[src/rtl/alu_issue_ctrl_if.sv]
// Issue-controller bundle: instruction handshake, ALU operand bus and completion handshake.
// master = environment side (decoder, ALU, writeback); slave = alu_issue_ctrl.
interface alu_issue_ctrl_if #(
    parameter int unsigned ADDR_WIDTH = 16,
    parameter int unsigned OP_SIZE    = 6
);
    logic                  instr_valid;
    logic                  instr_ready;
    logic [31:0]           instr;
    logic [ADDR_WIDTH-1:0] rs_val;
    logic [ADDR_WIDTH-1:0] rt_val;
    logic [OP_SIZE-1:0]    alu_op;
    logic [ADDR_WIDTH-1:0] alu_in1;
    logic [ADDR_WIDTH-1:0] alu_in2;
    logic [ADDR_WIDTH-1:0] alu_result;
    logic                  alu_zero;
    logic                  res_valid;
    logic                  res_ready;
    logic [ADDR_WIDTH-1:0] res_data;
    logic                  res_taken;
    logic                  res_illegal;

    modport master (
        output instr_valid, instr, rs_val, rt_val, alu_result, alu_zero, res_ready,
        input  instr_ready, alu_op, alu_in1, alu_in2, res_valid, res_data, res_taken, res_illegal
    );

    modport slave (
        input  instr_valid, instr, rs_val, rt_val, alu_result, alu_zero, res_ready,
        output instr_ready, alu_op, alu_in1, alu_in2, res_valid, res_data, res_taken, res_illegal
    );
endinterface

[src/rtl/alu_issue_ctrl.sv]
// ALU issue controller: decodes one instruction, holds it on the ALU bus for ALU_LAT cycles,
// captures the result and returns a completion. Optional HILO_CHECK_EN rejects stale MFHI/MFLO.
module alu_issue_ctrl #(
    parameter int unsigned ADDR_WIDTH = 16,
    parameter int unsigned OP_SIZE    = 6,
    parameter int unsigned ALU_LAT    = 2
) (
    input logic             clk,
    input logic             rst_n,
    alu_issue_ctrl_if.slave ctrl_io
);
    localparam logic [OP_SIZE-1:0] ALU_ADD  = OP_SIZE'(0);
    localparam logic [OP_SIZE-1:0] ALU_SUB  = OP_SIZE'(1);
    localparam logic [OP_SIZE-1:0] ALU_AND  = OP_SIZE'(2);
    localparam logic [OP_SIZE-1:0] ALU_OR   = OP_SIZE'(3);
    localparam logic [OP_SIZE-1:0] ALU_NOR  = OP_SIZE'(4);
    localparam logic [OP_SIZE-1:0] ALU_SLT  = OP_SIZE'(5);
    localparam logic [OP_SIZE-1:0] ALU_SLL  = OP_SIZE'(6);
    localparam logic [OP_SIZE-1:0] ALU_SRL  = OP_SIZE'(7);
    localparam logic [OP_SIZE-1:0] ALU_MULT = OP_SIZE'(8);
    localparam logic [OP_SIZE-1:0] ALU_DIV  = OP_SIZE'(9);
    localparam logic [OP_SIZE-1:0] ALU_MFHI = OP_SIZE'(10);
    localparam logic [OP_SIZE-1:0] ALU_MFLO = OP_SIZE'(11);
    localparam logic [OP_SIZE-1:0] ALU_LUI  = OP_SIZE'(12);

    localparam int unsigned CntW = (ALU_LAT > 1) ? $clog2(ALU_LAT) : 1;
    localparam logic [CntW-1:0] CntLast = CntW'(ALU_LAT - 1);

    typedef enum logic [1:0] {StIdle, StIssue, StResp} state_e;

    state_e                state_q, state_d;
    logic [CntW-1:0]       cnt_q, cnt_d;
    logic [OP_SIZE-1:0]    op_q, op_d;
    logic [ADDR_WIDTH-1:0] in1_q, in1_d, in2_q, in2_d;
    logic                  branch_q, branch_d, muldiv_q, muldiv_d;
    logic [ADDR_WIDTH-1:0] res_data_q, res_data_d;
    logic                  res_taken_q, res_taken_d, res_illegal_q, res_illegal_d;
    logic                  hilo_valid_q, hilo_valid_d;

    logic [5:0]            opcode, funct;
    logic [4:0]            shamt;
    logic [15:0]           imm;
    logic [ADDR_WIDTH-1:0] imm_sx, imm_zx;
    logic [OP_SIZE-1:0]    dec_op;
    logic [ADDR_WIDTH-1:0] dec_in1, dec_in2;
    logic                  dec_bad, dec_div0, dec_branch, dec_muldiv, dec_hilo_rd, dec_illegal;
    logic                  unused_instr;

    assign opcode       = ctrl_io.instr[31:26];
    assign funct        = ctrl_io.instr[5:0];
    assign shamt        = ctrl_io.instr[10:6];
    assign imm          = ctrl_io.instr[15:0];
    assign imm_sx       = ADDR_WIDTH'({{16{imm[15]}}, imm});
    assign imm_zx       = ADDR_WIDTH'({16'h0000, imm});
    assign unused_instr = ^ctrl_io.instr[25:16];

    always_comb begin
        dec_op      = ALU_ADD;
        dec_in1     = ctrl_io.rs_val;
        dec_in2     = ctrl_io.rt_val;
        dec_bad     = 1'b0;
        dec_div0    = 1'b0;
        dec_branch  = 1'b0;
        dec_muldiv  = 1'b0;
        dec_hilo_rd = 1'b0;
        if (opcode == 6'h00) begin
            case (funct)
                6'h20: dec_op = ALU_ADD;
                6'h22: dec_op = ALU_SUB;
                6'h24: dec_op = ALU_AND;
                6'h25: dec_op = ALU_OR;
                6'h27: dec_op = ALU_NOR;
                6'h2A: dec_op = ALU_SLT;
                6'h00, 6'h02: begin
                    dec_op  = (funct == 6'h00) ? ALU_SLL : ALU_SRL;
                    dec_in1 = ctrl_io.rt_val;
                    dec_in2 = ADDR_WIDTH'(shamt);
                end
                6'h18: begin
                    dec_op     = ALU_MULT;
                    dec_muldiv = 1'b1;
                end
                6'h1A: begin
                    dec_op     = ALU_DIV;
                    dec_muldiv = 1'b1;
                    dec_div0   = (ctrl_io.rt_val == '0);
                end
                6'h10, 6'h12: begin
                    dec_op      = (funct == 6'h10) ? ALU_MFHI : ALU_MFLO;
                    dec_hilo_rd = 1'b1;
                end
                default: dec_bad = 1'b1;
            endcase
        end else begin
            dec_in2 = imm_sx;
            case (opcode)
                6'h08, 6'h20, 6'h21, 6'h28, 6'h29: dec_op = ALU_ADD;
                6'h0C: begin
                    dec_op  = ALU_AND;
                    dec_in2 = imm_zx;
                end
                6'h0D: begin
                    dec_op  = ALU_OR;
                    dec_in2 = imm_zx;
                end
                6'h0F: begin
                    dec_op  = ALU_LUI;
                    dec_in2 = imm_zx;
                end
                6'h0A: dec_op = ALU_SLT;
                6'h04: begin
                    dec_op     = ALU_SUB;
                    dec_in2    = ctrl_io.rt_val;
                    dec_branch = 1'b1;
                end
                // BGEZ: SLT rs,0 yields zero exactly when rs is non-negative.
                6'h01: begin
                    dec_op     = ALU_SLT;
                    dec_in2    = '0;
                    dec_branch = 1'b1;
                end
                default: dec_bad = 1'b1;
            endcase
        end
    end

`ifdef HILO_CHECK_EN
    assign dec_illegal = dec_bad | dec_div0 | (dec_hilo_rd & ~hilo_valid_q);
`else
    logic unused_hilo_rd;
    assign unused_hilo_rd = dec_hilo_rd;
    assign dec_illegal    = dec_bad | dec_div0;
`endif

    always_comb begin
        state_d       = state_q;
        cnt_d         = cnt_q;
        op_d          = op_q;
        in1_d         = in1_q;
        in2_d         = in2_q;
        branch_d      = branch_q;
        muldiv_d      = muldiv_q;
        res_data_d    = res_data_q;
        res_taken_d   = res_taken_q;
        res_illegal_d = res_illegal_q;
        hilo_valid_d  = hilo_valid_q;
        unique case (state_q)
            StIdle: begin
                if (ctrl_io.instr_valid) begin
                    op_d     = dec_op;
                    in1_d    = dec_in1;
                    in2_d    = dec_in2;
                    branch_d = dec_branch;
                    muldiv_d = dec_muldiv;
                    cnt_d    = '0;
                    if (dec_illegal) begin
                        state_d       = StResp;
                        res_data_d    = '0;
                        res_taken_d   = 1'b0;
                        res_illegal_d = 1'b1;
                        if (dec_div0) hilo_valid_d = 1'b0;
                    end else begin
                        state_d = StIssue;
                    end
                end
            end
            StIssue: begin
                if (cnt_q == CntLast) begin
                    state_d       = StResp;
                    res_data_d    = (branch_q | muldiv_q) ? '0 : ctrl_io.alu_result;
                    res_taken_d   = branch_q & ctrl_io.alu_zero;
                    res_illegal_d = 1'b0;
                    if (muldiv_q) hilo_valid_d = 1'b1;
                end else begin
                    cnt_d = cnt_q + 1'b1;
                end
            end
            StResp: begin
                if (ctrl_io.res_ready) state_d = StIdle;
            end
            default: state_d = StIdle;
        endcase
    end

    always_ff @(posedge clk or negedge rst_n) begin
        if (!rst_n) begin
            state_q       <= StIdle;
            cnt_q         <= '0;
            op_q          <= ALU_ADD;
            in1_q         <= '0;
            in2_q         <= '0;
            branch_q      <= 1'b0;
            muldiv_q      <= 1'b0;
            res_data_q    <= '0;
            res_taken_q   <= 1'b0;
            res_illegal_q <= 1'b0;
            hilo_valid_q  <= 1'b0;
        end else begin
            state_q       <= state_d;
            cnt_q         <= cnt_d;
            op_q          <= op_d;
            in1_q         <= in1_d;
            in2_q         <= in2_d;
            branch_q      <= branch_d;
            muldiv_q      <= muldiv_d;
            res_data_q    <= res_data_d;
            res_taken_q   <= res_taken_d;
            res_illegal_q <= res_illegal_d;
            hilo_valid_q  <= hilo_valid_d;
        end
    end

    // Bus is parked at ADD/0 outside ISSUE so MULT/DIV never re-write the product register.
    assign ctrl_io.alu_op      = (state_q == StIssue) ? op_q : ALU_ADD;
    assign ctrl_io.alu_in1     = (state_q == StIssue) ? in1_q : '0;
    assign ctrl_io.alu_in2     = (state_q == StIssue) ? in2_q : '0;
    assign ctrl_io.instr_ready = (state_q == StIdle);
    assign ctrl_io.res_valid   = (state_q == StResp);
    assign ctrl_io.res_data    = res_data_q;
    assign ctrl_io.res_taken   = res_taken_q;
    assign ctrl_io.res_illegal = res_illegal_q;
endmodule
[src/flat_wrapper.sv]
// flat-port wrapper written by rule: the top's interface ports become plain ports
module alu_issue_ctrl_flat 
#(
    parameter int unsigned ADDR_WIDTH = 16,
    parameter int unsigned OP_SIZE    = 6,
    parameter int unsigned ALU_LAT    = 2
)
  (clk, rst_n, ctrl_io_instr_valid, ctrl_io_instr, ctrl_io_rs_val, ctrl_io_rt_val, ctrl_io_alu_result, ctrl_io_alu_zero, ctrl_io_res_ready, ctrl_io_instr_ready, ctrl_io_alu_op, ctrl_io_alu_in1, ctrl_io_alu_in2, ctrl_io_res_valid, ctrl_io_res_data, ctrl_io_res_taken, ctrl_io_res_illegal);
  alu_issue_ctrl_if #(.ADDR_WIDTH(ADDR_WIDTH), .OP_SIZE(OP_SIZE)) ctrl_io_i ();
  input logic clk;
  input logic rst_n;
  input wire logic [$bits(ctrl_io_i.instr_valid)-1:0] ctrl_io_instr_valid;
  input wire logic [$bits(ctrl_io_i.instr)-1:0] ctrl_io_instr;
  input wire logic [$bits(ctrl_io_i.rs_val)-1:0] ctrl_io_rs_val;
  input wire logic [$bits(ctrl_io_i.rt_val)-1:0] ctrl_io_rt_val;
  input wire logic [$bits(ctrl_io_i.alu_result)-1:0] ctrl_io_alu_result;
  input wire logic [$bits(ctrl_io_i.alu_zero)-1:0] ctrl_io_alu_zero;
  input wire logic [$bits(ctrl_io_i.res_ready)-1:0] ctrl_io_res_ready;
  output wire logic [$bits(ctrl_io_i.instr_ready)-1:0] ctrl_io_instr_ready;
  output wire logic [$bits(ctrl_io_i.alu_op)-1:0] ctrl_io_alu_op;
  output wire logic [$bits(ctrl_io_i.alu_in1)-1:0] ctrl_io_alu_in1;
  output wire logic [$bits(ctrl_io_i.alu_in2)-1:0] ctrl_io_alu_in2;
  output wire logic [$bits(ctrl_io_i.res_valid)-1:0] ctrl_io_res_valid;
  output wire logic [$bits(ctrl_io_i.res_data)-1:0] ctrl_io_res_data;
  output wire logic [$bits(ctrl_io_i.res_taken)-1:0] ctrl_io_res_taken;
  output wire logic [$bits(ctrl_io_i.res_illegal)-1:0] ctrl_io_res_illegal;
  assign ctrl_io_i.instr_valid = ctrl_io_instr_valid;
  assign ctrl_io_i.instr = ctrl_io_instr;
  assign ctrl_io_i.rs_val = ctrl_io_rs_val;
  assign ctrl_io_i.rt_val = ctrl_io_rt_val;
  assign ctrl_io_i.alu_result = ctrl_io_alu_result;
  assign ctrl_io_i.alu_zero = ctrl_io_alu_zero;
  assign ctrl_io_i.res_ready = ctrl_io_res_ready;
  assign ctrl_io_instr_ready = ctrl_io_i.instr_ready;
  assign ctrl_io_alu_op = ctrl_io_i.alu_op;
  assign ctrl_io_alu_in1 = ctrl_io_i.alu_in1;
  assign ctrl_io_alu_in2 = ctrl_io_i.alu_in2;
  assign ctrl_io_res_valid = ctrl_io_i.res_valid;
  assign ctrl_io_res_data = ctrl_io_i.res_data;
  assign ctrl_io_res_taken = ctrl_io_i.res_taken;
  assign ctrl_io_res_illegal = ctrl_io_i.res_illegal;
  alu_issue_ctrl #(.ADDR_WIDTH(ADDR_WIDTH), .OP_SIZE(OP_SIZE), .ALU_LAT(ALU_LAT)) u_core (.clk(clk), .rst_n(rst_n), .ctrl_io(ctrl_io_i));
endmodule
[config.mk]
export PLATFORM = ihp-sg13g2
export DESIGN_NAME = alu_issue_ctrl_flat
export DESIGN_NICKNAME = d
export VERILOG_FILES = /design/src/rtl/alu_issue_ctrl_if.sv /design/src/rtl/alu_issue_ctrl.sv /design/src/flat_wrapper.sv
export SDC_FILE = /design/constraint.sdc
export NUM_CORES = 1
export LEC_CHECK = 0
export ABC_AREA = 1
export BUFFER_PORTS_ARGS = -buffer_cell sg13g2_buf_2
export CAP_MARGIN = 40
export CORE_MARGIN = 24
export CORE_UTILIZATION = 50
export DETAILED_ROUTE_END_ITERATION = 16
export HOLD_SLACK_MARGIN = 0.1
export PLACE_DENSITY = 0.8
export SLEW_MARGIN = 20
export SYNTH_ARGS = -nofsm -noshare
export SYNTH_HDL_FRONTEND = slang
export SYNTH_SLANG_ARGS = --single-unit
[constraint.sdc]
create_clock -name clk -period 2.3 [get_ports clk]
set_input_delay 0.345 -clock clk [delete_from_list [all_inputs] [get_ports clk]]
set_output_delay 0.345 -clock clk [all_outputs]
set_load 0.02 [all_outputs]
==> run metrics, run 1 <==
CP required slightly below 2 ns; max-slew violations 0; Min-Delay Path Class primary input to asynchronous set/reset pin; finished layout cell area a little over 8000 µm²; diode count 0; CTS Buf Count 17; number of global-route vias before repair 3925; final hold vios 0; Starting Density 0.5260; failing checks fanout limit; launch point of the worst reg-to-reg path u_core.state_q[1]; Clock transition at path regs roughly 0.030 ns; Reg-to-Reg End u_core.in2_q[8]; Vias slightly below 4000; cell area after synthesis ~6600 µm²; core box area 12580 µm²; commonest cells after routing, fill and taps aside buf_2 (130), nand2_1 (84), inv_1 (74); DP HPWL between 10000 and 15000 µm; min setup slack post-route around 0.49 ns; register-to-register setup slack just over 0.8 ns; WL/cell roughly 26 µm; CP Launch Point u_core.state_q[0]; Max Cap Violations 0; flops & latches, synth 59; Port Buffer Count 130; # fillers approximately 660; Rows 29; Initial DRC Count 287; # DRC 0; GRT Util Overall 0.08885; synth unique cells 25; Tapcell Cnt 0; Placed Area just under 8000 µm²; initial antenna violation count 0; Worst Path Class, Setup flip-flop to primary output; multi-input logic area between 3000 and 4000 µm²; setup bufs post-CTS 0; crit path DAT between 1 and 1.5 ns; R2R depth 8; Worst setup SP type flip-flop; Area growth, synth to finish 25.34%; PwrDens between 400 and 500 nW/µm²; max-fanout violation count 1; nets@finish 766; first-pass GRT wire length approximately 26000 µm; Mapped Avg Cell Area between 10 and 15 µm²; Peak VDD IR ~8.6 mV; GRT overflow 0; Syn Inst Count between 500 and 600; DRT antenna net count 0; CP Max Fanout 7; endpoints failing setup 0; full die area 26580 µm²; Final Wtd Congestion approximately 0.56; TritonRoute pass-1 iters 4; slew of the pin with the lowest slew margin about 0.33 ns; Clock Tree Buf Depth 2; share of cells above drive strength 1 0.2471; Worst-Skew Late Latency ~0.33 ns; commonest non-fill, non-tap cell in the layout buf_2; period utilization 0.7873; worst setup path end ctrl_io_alu_in2[4]; Reg area between 2000 and 3000 µm²; leakage ~320 nW; I/O Pins 143; clock skew approximately 0.0023 ns; Period minus WS final about 1.8 ns; Die Wd between 150 and 200 µm; H-tree depth 4; Max Fclk about 0.55 GHz; Crit. End Element primary output; largest net degree at the start of global routing 17; CTS Hold Bufs 0; DRT Metal2 WL ~9000 µm; die height between 150 and 200 µm; sequential share of the synthesized area 0.4370; RSZ-0062 raised after global routing false; Slew headroom 0.8689; dpl ws 0.5900 ns; setup tns final 0 ns; CTS tree done; routed wl Metal4 about 730 µm; post-CTS resize count 0; CTS Sinks just under 60; Post-Route WL about 18000 µm; Metal3 WL between 7000 and 8000 µm; Root Driver buf_4; status finished, violations left; Syn. warnings 1; Via density between 5 and 6
## stage by stage
stage / power, mW / util / cells / hold slack [ns]
floorplan: 2.525 / - / 513 / 0.2678
global placement: 2.811 / 0.6260 / 662 / 0.2760
detailed placement: 2.846 / 0.6260 / 662 / 0.2790
CTS: 3.683 / 0.6594 / 684 / 0.1965
global route: 3.846 / 0.6594 / 684 / 0.1950
finish: 3.668 / 0.6594 / 684 / 0.2063
## power by group
| part | switching [mW] | internal [mW] |
|---|---|---|
| clock | 0.301 | 0.529 |
| sequential | 0.0711 | 1.88 |
| combinational | 0.573 | 0.315 |
## sequential cells by signal, indices dropped and copies added (netlist names)
register and count:
u_core.branch_q 1, u_core.cnt_q 1, u_core.ctrl_io.res_data 16, u_core.ctrl_io.res_illegal 1, u_core.ctrl_io.res_taken 1, u_core.in1_q 16
u_core.in2_q 16, u_core.muldiv_q 1, u_core.op_q 4, u_core.state_q 2
## logic make-up (layout without fill, tap and decap cells)
| kind of cell | Yosys count | in the layout | share of synthesized area |
|---|---|---|---|
| simple gates | 250 | 250 | 0.3102 |
| buf+inv | 104 | 275 | 0.1053 |
| compound gates | 98 | 98 | 0.1463 |
| flops | 59 | 59 | 0.4370 |
| other cells | 1 | 2 | 0.001097 |
## cell type report
class	instances	area share
clock buffer	17	0.04726
inverter	71	0.04705
clock inverter	5	0.003282
sequential	59	0.3486
tie	2	0.001751
timing repair buffer	182	0.1877
multi-input combinational	348	0.3643
## worst max-delay path, cell delays in order (launching register included)
cell and delay [ns]:
dfrbpq_1 0.20, inv_1 0.04, nor2_1 0.14, inv_1 0.14
buf_1 0.14, buf_1 0.16, buf_1 0.15, nor2_1 0.07
buf_2 0.11
## worst min path at each step
stage	from	end	slack [ns]	depth (start not counted)
3_3_place_gp	u_core.ctrl_io.res_data[6]	u_core.ctrl_io.res_data[6]	0.28	2
4_1_cts	rst_n	u_core.in2_q[11]	0.20	1
2_1_floorplan	u_core.cnt_q	u_core.cnt_q	0.27	2
5_1_grt	ctrl_io_instr_valid	u_core.state_q[0]	0.19	3
6_report	rst_n	u_core.in2_q[11]	0.21	1
3_5_place_dp	u_core.ctrl_io.res_illegal	u_core.ctrl_io.res_illegal	0.28	2
## cells in the mapped netlist
| master | n | area (µm²) |
|---|---|---|
| buf_1 | 23 | 166.9 |
| inv_2 | 2 | 14.52 |
| tielo | 1 | 7.258 |
| nand2_2 | 15 | 163.3 |
| inv_1 | 69 | 375.6 |
| nor3_1 | 1 | 9.072 |
| a22oi_1 | 24 | 260.4 |
| nor3_2 | 1 | 16.33 |
| buf_4 | 1 | 14.52 |
| buf_8 | 3 | 70.76 |
| nor2_2 | 3 | 32.66 |
| a21o_1 | 10 | 127.0 |
| nor2_1 | 64 | 464.5 |
| and3_1 | 1 | 12.70 |
| nor2b_2 | 1 | 12.70 |
| nand2_1 | 84 | 609.6 |
| buf_2 | 6 | 54.43 |
| nor4_1 | 1 | 10.89 |
| nor2b_1 | 20 | 181.4 |
| nand3_1 | 55 | 499.0 |
| o21ai_1 | 36 | 326.6 |
| a21oi_1 | 28 | 254.0 |
| dfrbpq_1 | 59 | 2890 |
| nand2b_1 | 2 | 18.14 |
| nand4_1 | 2 | 21.77 |
## layer usage
layer   vias up  part of all wire  track usage
Metal1     2025                 -            -
Metal2     1770              0.51       0.2238
Metal3      117              0.45       0.1407
Metal4        0             0.041            0
Metal5        -                 0            0
Power figures use the tool's default switching activity.
==> run 2: changes to the inputs <==
--- a/config.mk
+++ b/config.mk
@@ -9,10 +9,10 @@
 export BUFFER_PORTS_ARGS = -buffer_cell sg13g2_buf_2
 export CAP_MARGIN = 40
 export CORE_MARGIN = 24
-export CORE_UTILIZATION = 50
+export CORE_UTILIZATION = 47
 export DETAILED_ROUTE_END_ITERATION = 16
 export HOLD_SLACK_MARGIN = 0.1
-export PLACE_DENSITY = 0.8
+export PLACE_DENSITY = 0.79
 export SLEW_MARGIN = 20
 export SYNTH_ARGS = -nofsm -noshare
 export SYNTH_HDL_FRONTEND = slang
==> constraint.sdc (replaced) <==
create_clock -name clk -period 1.5 [get_ports clk]
set_input_delay 0.225 -clock clk [delete_from_list [all_inputs] [get_ports clk]]
set_output_delay 0.225 -clock clk [all_outputs]
set_load 0.02 [all_outputs]
==> run 2 against run 1 <==
  * The run still ends with fanout limit unresolved
  * Clock skew rose by 0.0022 ns
  * Highest routed layer unchanged
  * First-iteration DRC count fell by 28%
  * Core utilization fell by 2.2 points
  * Die area rose by 4.5%
  * Count of clock-buffer cells in the layout did not move
  * Sequential share of layout area fell by 1.1 points
  * Via count rose by 1.1%
  * Worst setup slack got worse by 0.37 ns
  * Critical path depth fell by 1
  * Clock power rose by 54%
  * Total power rose by 55%
==> run metrics, run 2 (synthesis results as in run 1) <==
full die area around 28000 µm²; GRT Util Overall 0.08544; CP Max Fanout 8; Critical-path top delay cell dfrbpq_1; CTS Buf Count 17; Metal3 Use GR 0.1342; Vias ~4000; RSZ-0062 raised after global routing false; Port Buffer Count 130; crit path DAT 1.16 ns; Worst Hold Depth 3; setup tns final 0 ns; routing usage on Metal4 0.001436; Min-Delay Path Class primary input to flip-flop; commonest non-fill, non-tap cell in the layout buf_2; nets@finish around 790; diode count 0; Final Wtd Congestion 0.5868; setup bufs post-CTS 0; number of global-route vias before repair 3999; dpl cells 674; sw frac 0.2573; worst-path cell chain inv_1 -> nor2_1 -> inv_2 -> buf_2 -> buf_2 -> nor2_1 -> buf_2; max-fanout violation count 1; leakage about 350 nW; Crit path largest cell delay around 0.19 ns; initial antenna violation count 0; GRT busiest layer Metal2; CP required about 1.3 ns; Via density between 5 and 6; max-slew violations 0; I/O Pins approximately 140; largest net degree at the start of global routing 17; internal power 4.217 mW; Clock transition at path regs about 0.030 ns; period utilization 0.9208; core box area around 13000 µm²; Peak VDD IR ~11 mV; R2R depth 8; Period minus WS final between 1 and 1.5 ns; Metal2 usage 0.2153; clock share of power 0.225; Switching Power 1.461 mW; CTS tree done; first-pass GRT wire length approximately 27000 µm; Worst setup SP type flip-flop; DP HPWL between 10000 and 15000 µm; # fillers roughly 740; slew of the pin with the lowest slew margin between 0.2 and 0.3 ns; share of cells above drive strength 1 0.2585; status finished, violations left; DRT antenna net count 0; Rows 30; CTS Sinks 59; endpoints failing setup 0; Root Driver buf_4; Starting Density 0.4920; H-tree depth 4; # DRC 0; non-filler cells, final ~700; failing checks fanout limit; Initial DRC Count between 200 and 250; Max Fclk approximately 0.72 GHz; Combinational Power Share 0.248; die height 166.6 µm; Worst Path Class, Setup flip-flop to primary output; Sequential Power Share 0.527; Area growth, synth to finish 29.54%; PwrDens between 600 and 700 nW/µm²; TritonRoute pass-1 iters 4; Die Wd about 170 µm; Post-Route WL between 15000 and 20000 µm; Slew headroom 0.8828; Critical Path Most Common Cell buf_2; Max Cap Violations 0; clock skew around 0.0044 ns; commonest cells after routing, fill and taps aside buf_2 (137), nand2_1 (84), inv_1 (73); Tapcell Cnt 0; Clock Tree Buf Depth 2; Worst-Skew Late Latency around 0.33 ns; final hold vios 0; WL/cell 24.89 µm; GRT overflow 0; Crit. End Element primary output
[run 2: cell type report]
cell class                 instances  area [µm²]  area share
multi-input combinational        348        3021      0.3525
sequential                        59        2890      0.3373
timing repair buffer             202        1833      0.2138
clock buffer                      17       391.9     0.04573
inverter                          71       391.9     0.04573
clock inverter                     5       27.22    0.003176
tie                                2       14.52    0.001694
[run 2: final timing paths]
kind                                              from                           to  slack (ns)
max                                  u_core.state_q[0]           ctrl_io_alu_in1[5]        0.12
min                                  ctrl_io_res_ready            u_core.state_q[1]        0.11
max reg2reg                          u_core.state_q[0]  u_core.ctrl_io.res_data[15]        0.30
min reg2reg                u_core.ctrl_io.res_data[12]  u_core.ctrl_io.res_data[12]        0.29
max in group asynchronous                        rst_n              u_core.in1_q[4]        0.89
min in group asynchronous                        rst_n             u_core.in2_q[13]        0.12
[run 2: through the flow]
step                utilization  hold WS [ns]  cell area, µm²  setup slack [ns]  power (mW)
floorplan                     -        0.2678            6623            0.2552       3.872
global placement         0.5953        0.2760            8003            0.1331       4.341
detailed placement       0.5953        0.2780            8003           0.07644       4.401
CTS                      0.6352        0.1013            8540          0.009258       5.702
global route             0.6374        0.1021            8569          0.007691       5.985
finish                   0.6374        0.1145            8569            0.1187       5.679
[run 2: critical path, delay by kind of cell (launching register included)]
family | cells | cell delay [ns]
flip-flops | 1 | 0.19
buffers and inverters | 5 | 0.47
AND/OR/NAND/NOR | 2 | 0.16
[run 2: per-layer routing]
| metal | routed length [µm] | part of all wire | vias to the layer above |
|---|---|---|---|
| Metal4 | 637 | 0.036 | 0 |
| Metal5 | 0 | 0 | - |
| Metal1 | - | - | 2071 |
| Metal2 | 9050 | 0.52 | 1761 |
| Metal3 | 7834 | 0.45 | 123 |
[run 2: power by group through the flow]
stage               Clock (mW)  Sequential (mW)  Combinational [mW]
floorplan                    0             3.03               0.844
global placement             0             3.00                1.34
detailed placement           0             3.01                1.39
CTS                       1.30             3.00                1.41
global route              1.38             3.03                1.58
finish                    1.28             2.99                1.41
[run 2: what timing repair did]
item / CTS / global route
endpoints found under the setup margin: 9 / 25
endpoints found under the hold margin: 6 / 1
resized for setup: 2 / 5
hold buffers: 7 / 1
==> run 3: changes to the inputs <==
--- a/config.mk
+++ b/config.mk
@@ -10,6 +10,7 @@
 export CAP_MARGIN = 40
 export CORE_MARGIN = 24
 export CORE_UTILIZATION = 47
+export CTS_BUF_LIST = sg13g2_buf_16
 export DETAILED_ROUTE_END_ITERATION = 16
 export HOLD_SLACK_MARGIN = 0.1
 export PLACE_DENSITY = 0.79
==> run 3 against run 2 <==
  * The flow still finishes with violations (fanout limit)
  * Final area is 2.7% higher
  * Sequential power barely moved
  * Maximum frequency is 1.9% higher
  * Clock skew shrank 0.0015 ns
  * Sequential share of layout area decreased by 0.90 points
  * Largest cell class unchanged
  * Largest power group unchanged
==> run metrics, run 3 (synthesis results as in run 1) <==
CTS Sinks 59; Clock transition at path regs 0.02 ns; Rows 30; Core Util, Final 0.6548; I/O Pins around 140; die height roughly 170 µm; full die area 27770 µm²; Die Wd roughly 170 µm; CTS tree done; final hold vios 0; CTS Buf Count 17; Period minus WS final 1.356 ns; slew of the pin with the lowest slew margin just under 0.3 ns; TritonRoute pass-1 iters 4; # fillers 711; RSZ-0062 raised after global routing false; number of global-route vias before repair 3997; crit path DAT between 1 and 1.5 ns; largest net degree at the start of global routing 17; GRT overflow 0; Port Buffer Count between 100 and 150; endpoints failing setup 0; Max Fclk around 0.74 GHz; Slew headroom 0.8833; clock skew between 0.002 and 0.003 ns; finished layout cell area between 8000 and 9000 µm²; CP required approximately 1.3 ns; WL/cell ~25 µm; Root Driver buf_16; failing checks fanout limit; Tapcell Cnt 0; dpl cells about 670; Max Cap Violations 0; Initial DRC Count about 230; core box area ~13000 µm²; Vias approximately 3900; post-CTS resize count 0; initial antenna violation count 0; CP Max Fanout 8; setup tns final 0 ns; share of cells above drive strength 1 0.2543; non-filler cells, final around 700; nets@finish a little under 800; Worst setup SP type flip-flop; PwrDens between 700 and 800 nW/µm²; max-fanout violation count 1; CP bufs+invs 5; Min-Delay Path Class primary input to flip-flop; Via density 5.651; commonest cells after routing, fill and taps aside buf_2 (134), nand2_1 (84), inv_1 (74); Post-Route WL between 15000 and 20000 µm; H-tree depth 4; Peak VDD IR 24.10 mV; # DRC 0; Crit path largest cell delay approximately 0.19 ns; DP HPWL roughly 15000 µm; GRT Util Overall 0.08565; status finished, violations left; DRT antenna net count 0; worst-path cell chain inv_1 -> nor2_1 -> inv_1 -> buf_1 -> buf_1 -> nor2_1 -> buf_2; Top delay family on crit path buffers and inverters; min setup slack post-route approximately 0.14 ns; Final Wtd Congestion slightly below 0.6; Clock Tree Buf Depth 2; Worst Path Class, Setup flip-flop to primary output; Worst-Skew Late Latency between 0.2 and 0.25 ns; Hold WS about 0.22 ns; period utilization 0.9041; max-slew violations 0; Area growth, synth to finish 33.08%; commonest non-fill, non-tap cell in the layout buf_2; dpl ws between 0.07 and 0.08 ns; Pwr Total around 6.6 mW; Placed Area between 8000 and 9000 µm²; CTS Hold Bufs 0; first-pass GRT wire length about 27000 µm; Crit. End Element primary output; Critical-path top delay cell dfrbpq_1; diode count 0; leakage around 350 nW; setup bufs post-CTS 0; Starting Density 0.4920
run 3: cell count changes in the layout (fill, tap and decap cells not counted):
cell and change:
buf_16 +17, dlygate4sd3_1 -8, inv_1 +1, buf_2 -3, buf_8 -16, inv_2 -1
buf_4 -2, buf_1 +4
run 3: layout make-up:
cell class / instances / area (µm²) / share of cell area
Clock buffer: 17 / 771.1 / 0.08759
Clock inverter: 5 / 27.22 / 0.003092
Inverter: 71 / 390.1 / 0.04431
Multi-Input combinational cell: 348 / 3021 / 0.3432
Sequential cell: 59 / 2890 / 0.3283
Tie cell: 2 / 14.52 / 0.001649
Timing Repair Buffer: 194 / 1689 / 0.1919
run 3: worst paths after layout:
kind | startpoint | endpoint | slack (ns) | depth (start not counted)
max | u_core.state_q[0] | ctrl_io_alu_op[1] | 0.14 | 7
min | ctrl_io_rt_val[8] | u_core.in1_q[8] | 0.22 | 3
max reg2reg | u_core.state_q[0] | u_core.ctrl_io.res_data[15] | 0.27 | 8
min reg2reg | u_core.ctrl_io.res_data[3] | u_core.ctrl_io.res_data[3] | 0.29 | 2
max in group asynchronous | rst_n | u_core.in1_q[1] | 0.76 | 3
min in group asynchronous | rst_n | u_core.in2_q[12] | 0.24 | 1
run 3: routing by layer:
| layer | vias to the layer above | track usage | wire length, µm |
|---|---|---|---|
| Metal5 | - | 0 | 0 |
| Metal4 | 0 | 0.001755 | 673 |
| Metal2 | 1759 | 0.2146 | 8917 |
| Metal3 | 123 | 0.1352 | 7937 |
| Metal1 | 2051 | - | - |
run 3: tightest hold or removal path, delay by kind of cell:
kind	cells	cell delay, ns
AOI/OAI and AO/OA	1	0.05
and+or+nand+nor	1	0.04
buffers and inverters	1	0.07
run 3: power breakdown:
part | internal [mW] | switching, mW | total [mW]
Sequential | 2.89 | 0.114 | 3.00
Combinational | 0.507 | 0.886 | 1.39
Clock | 1.64 | 0.603 | 2.24
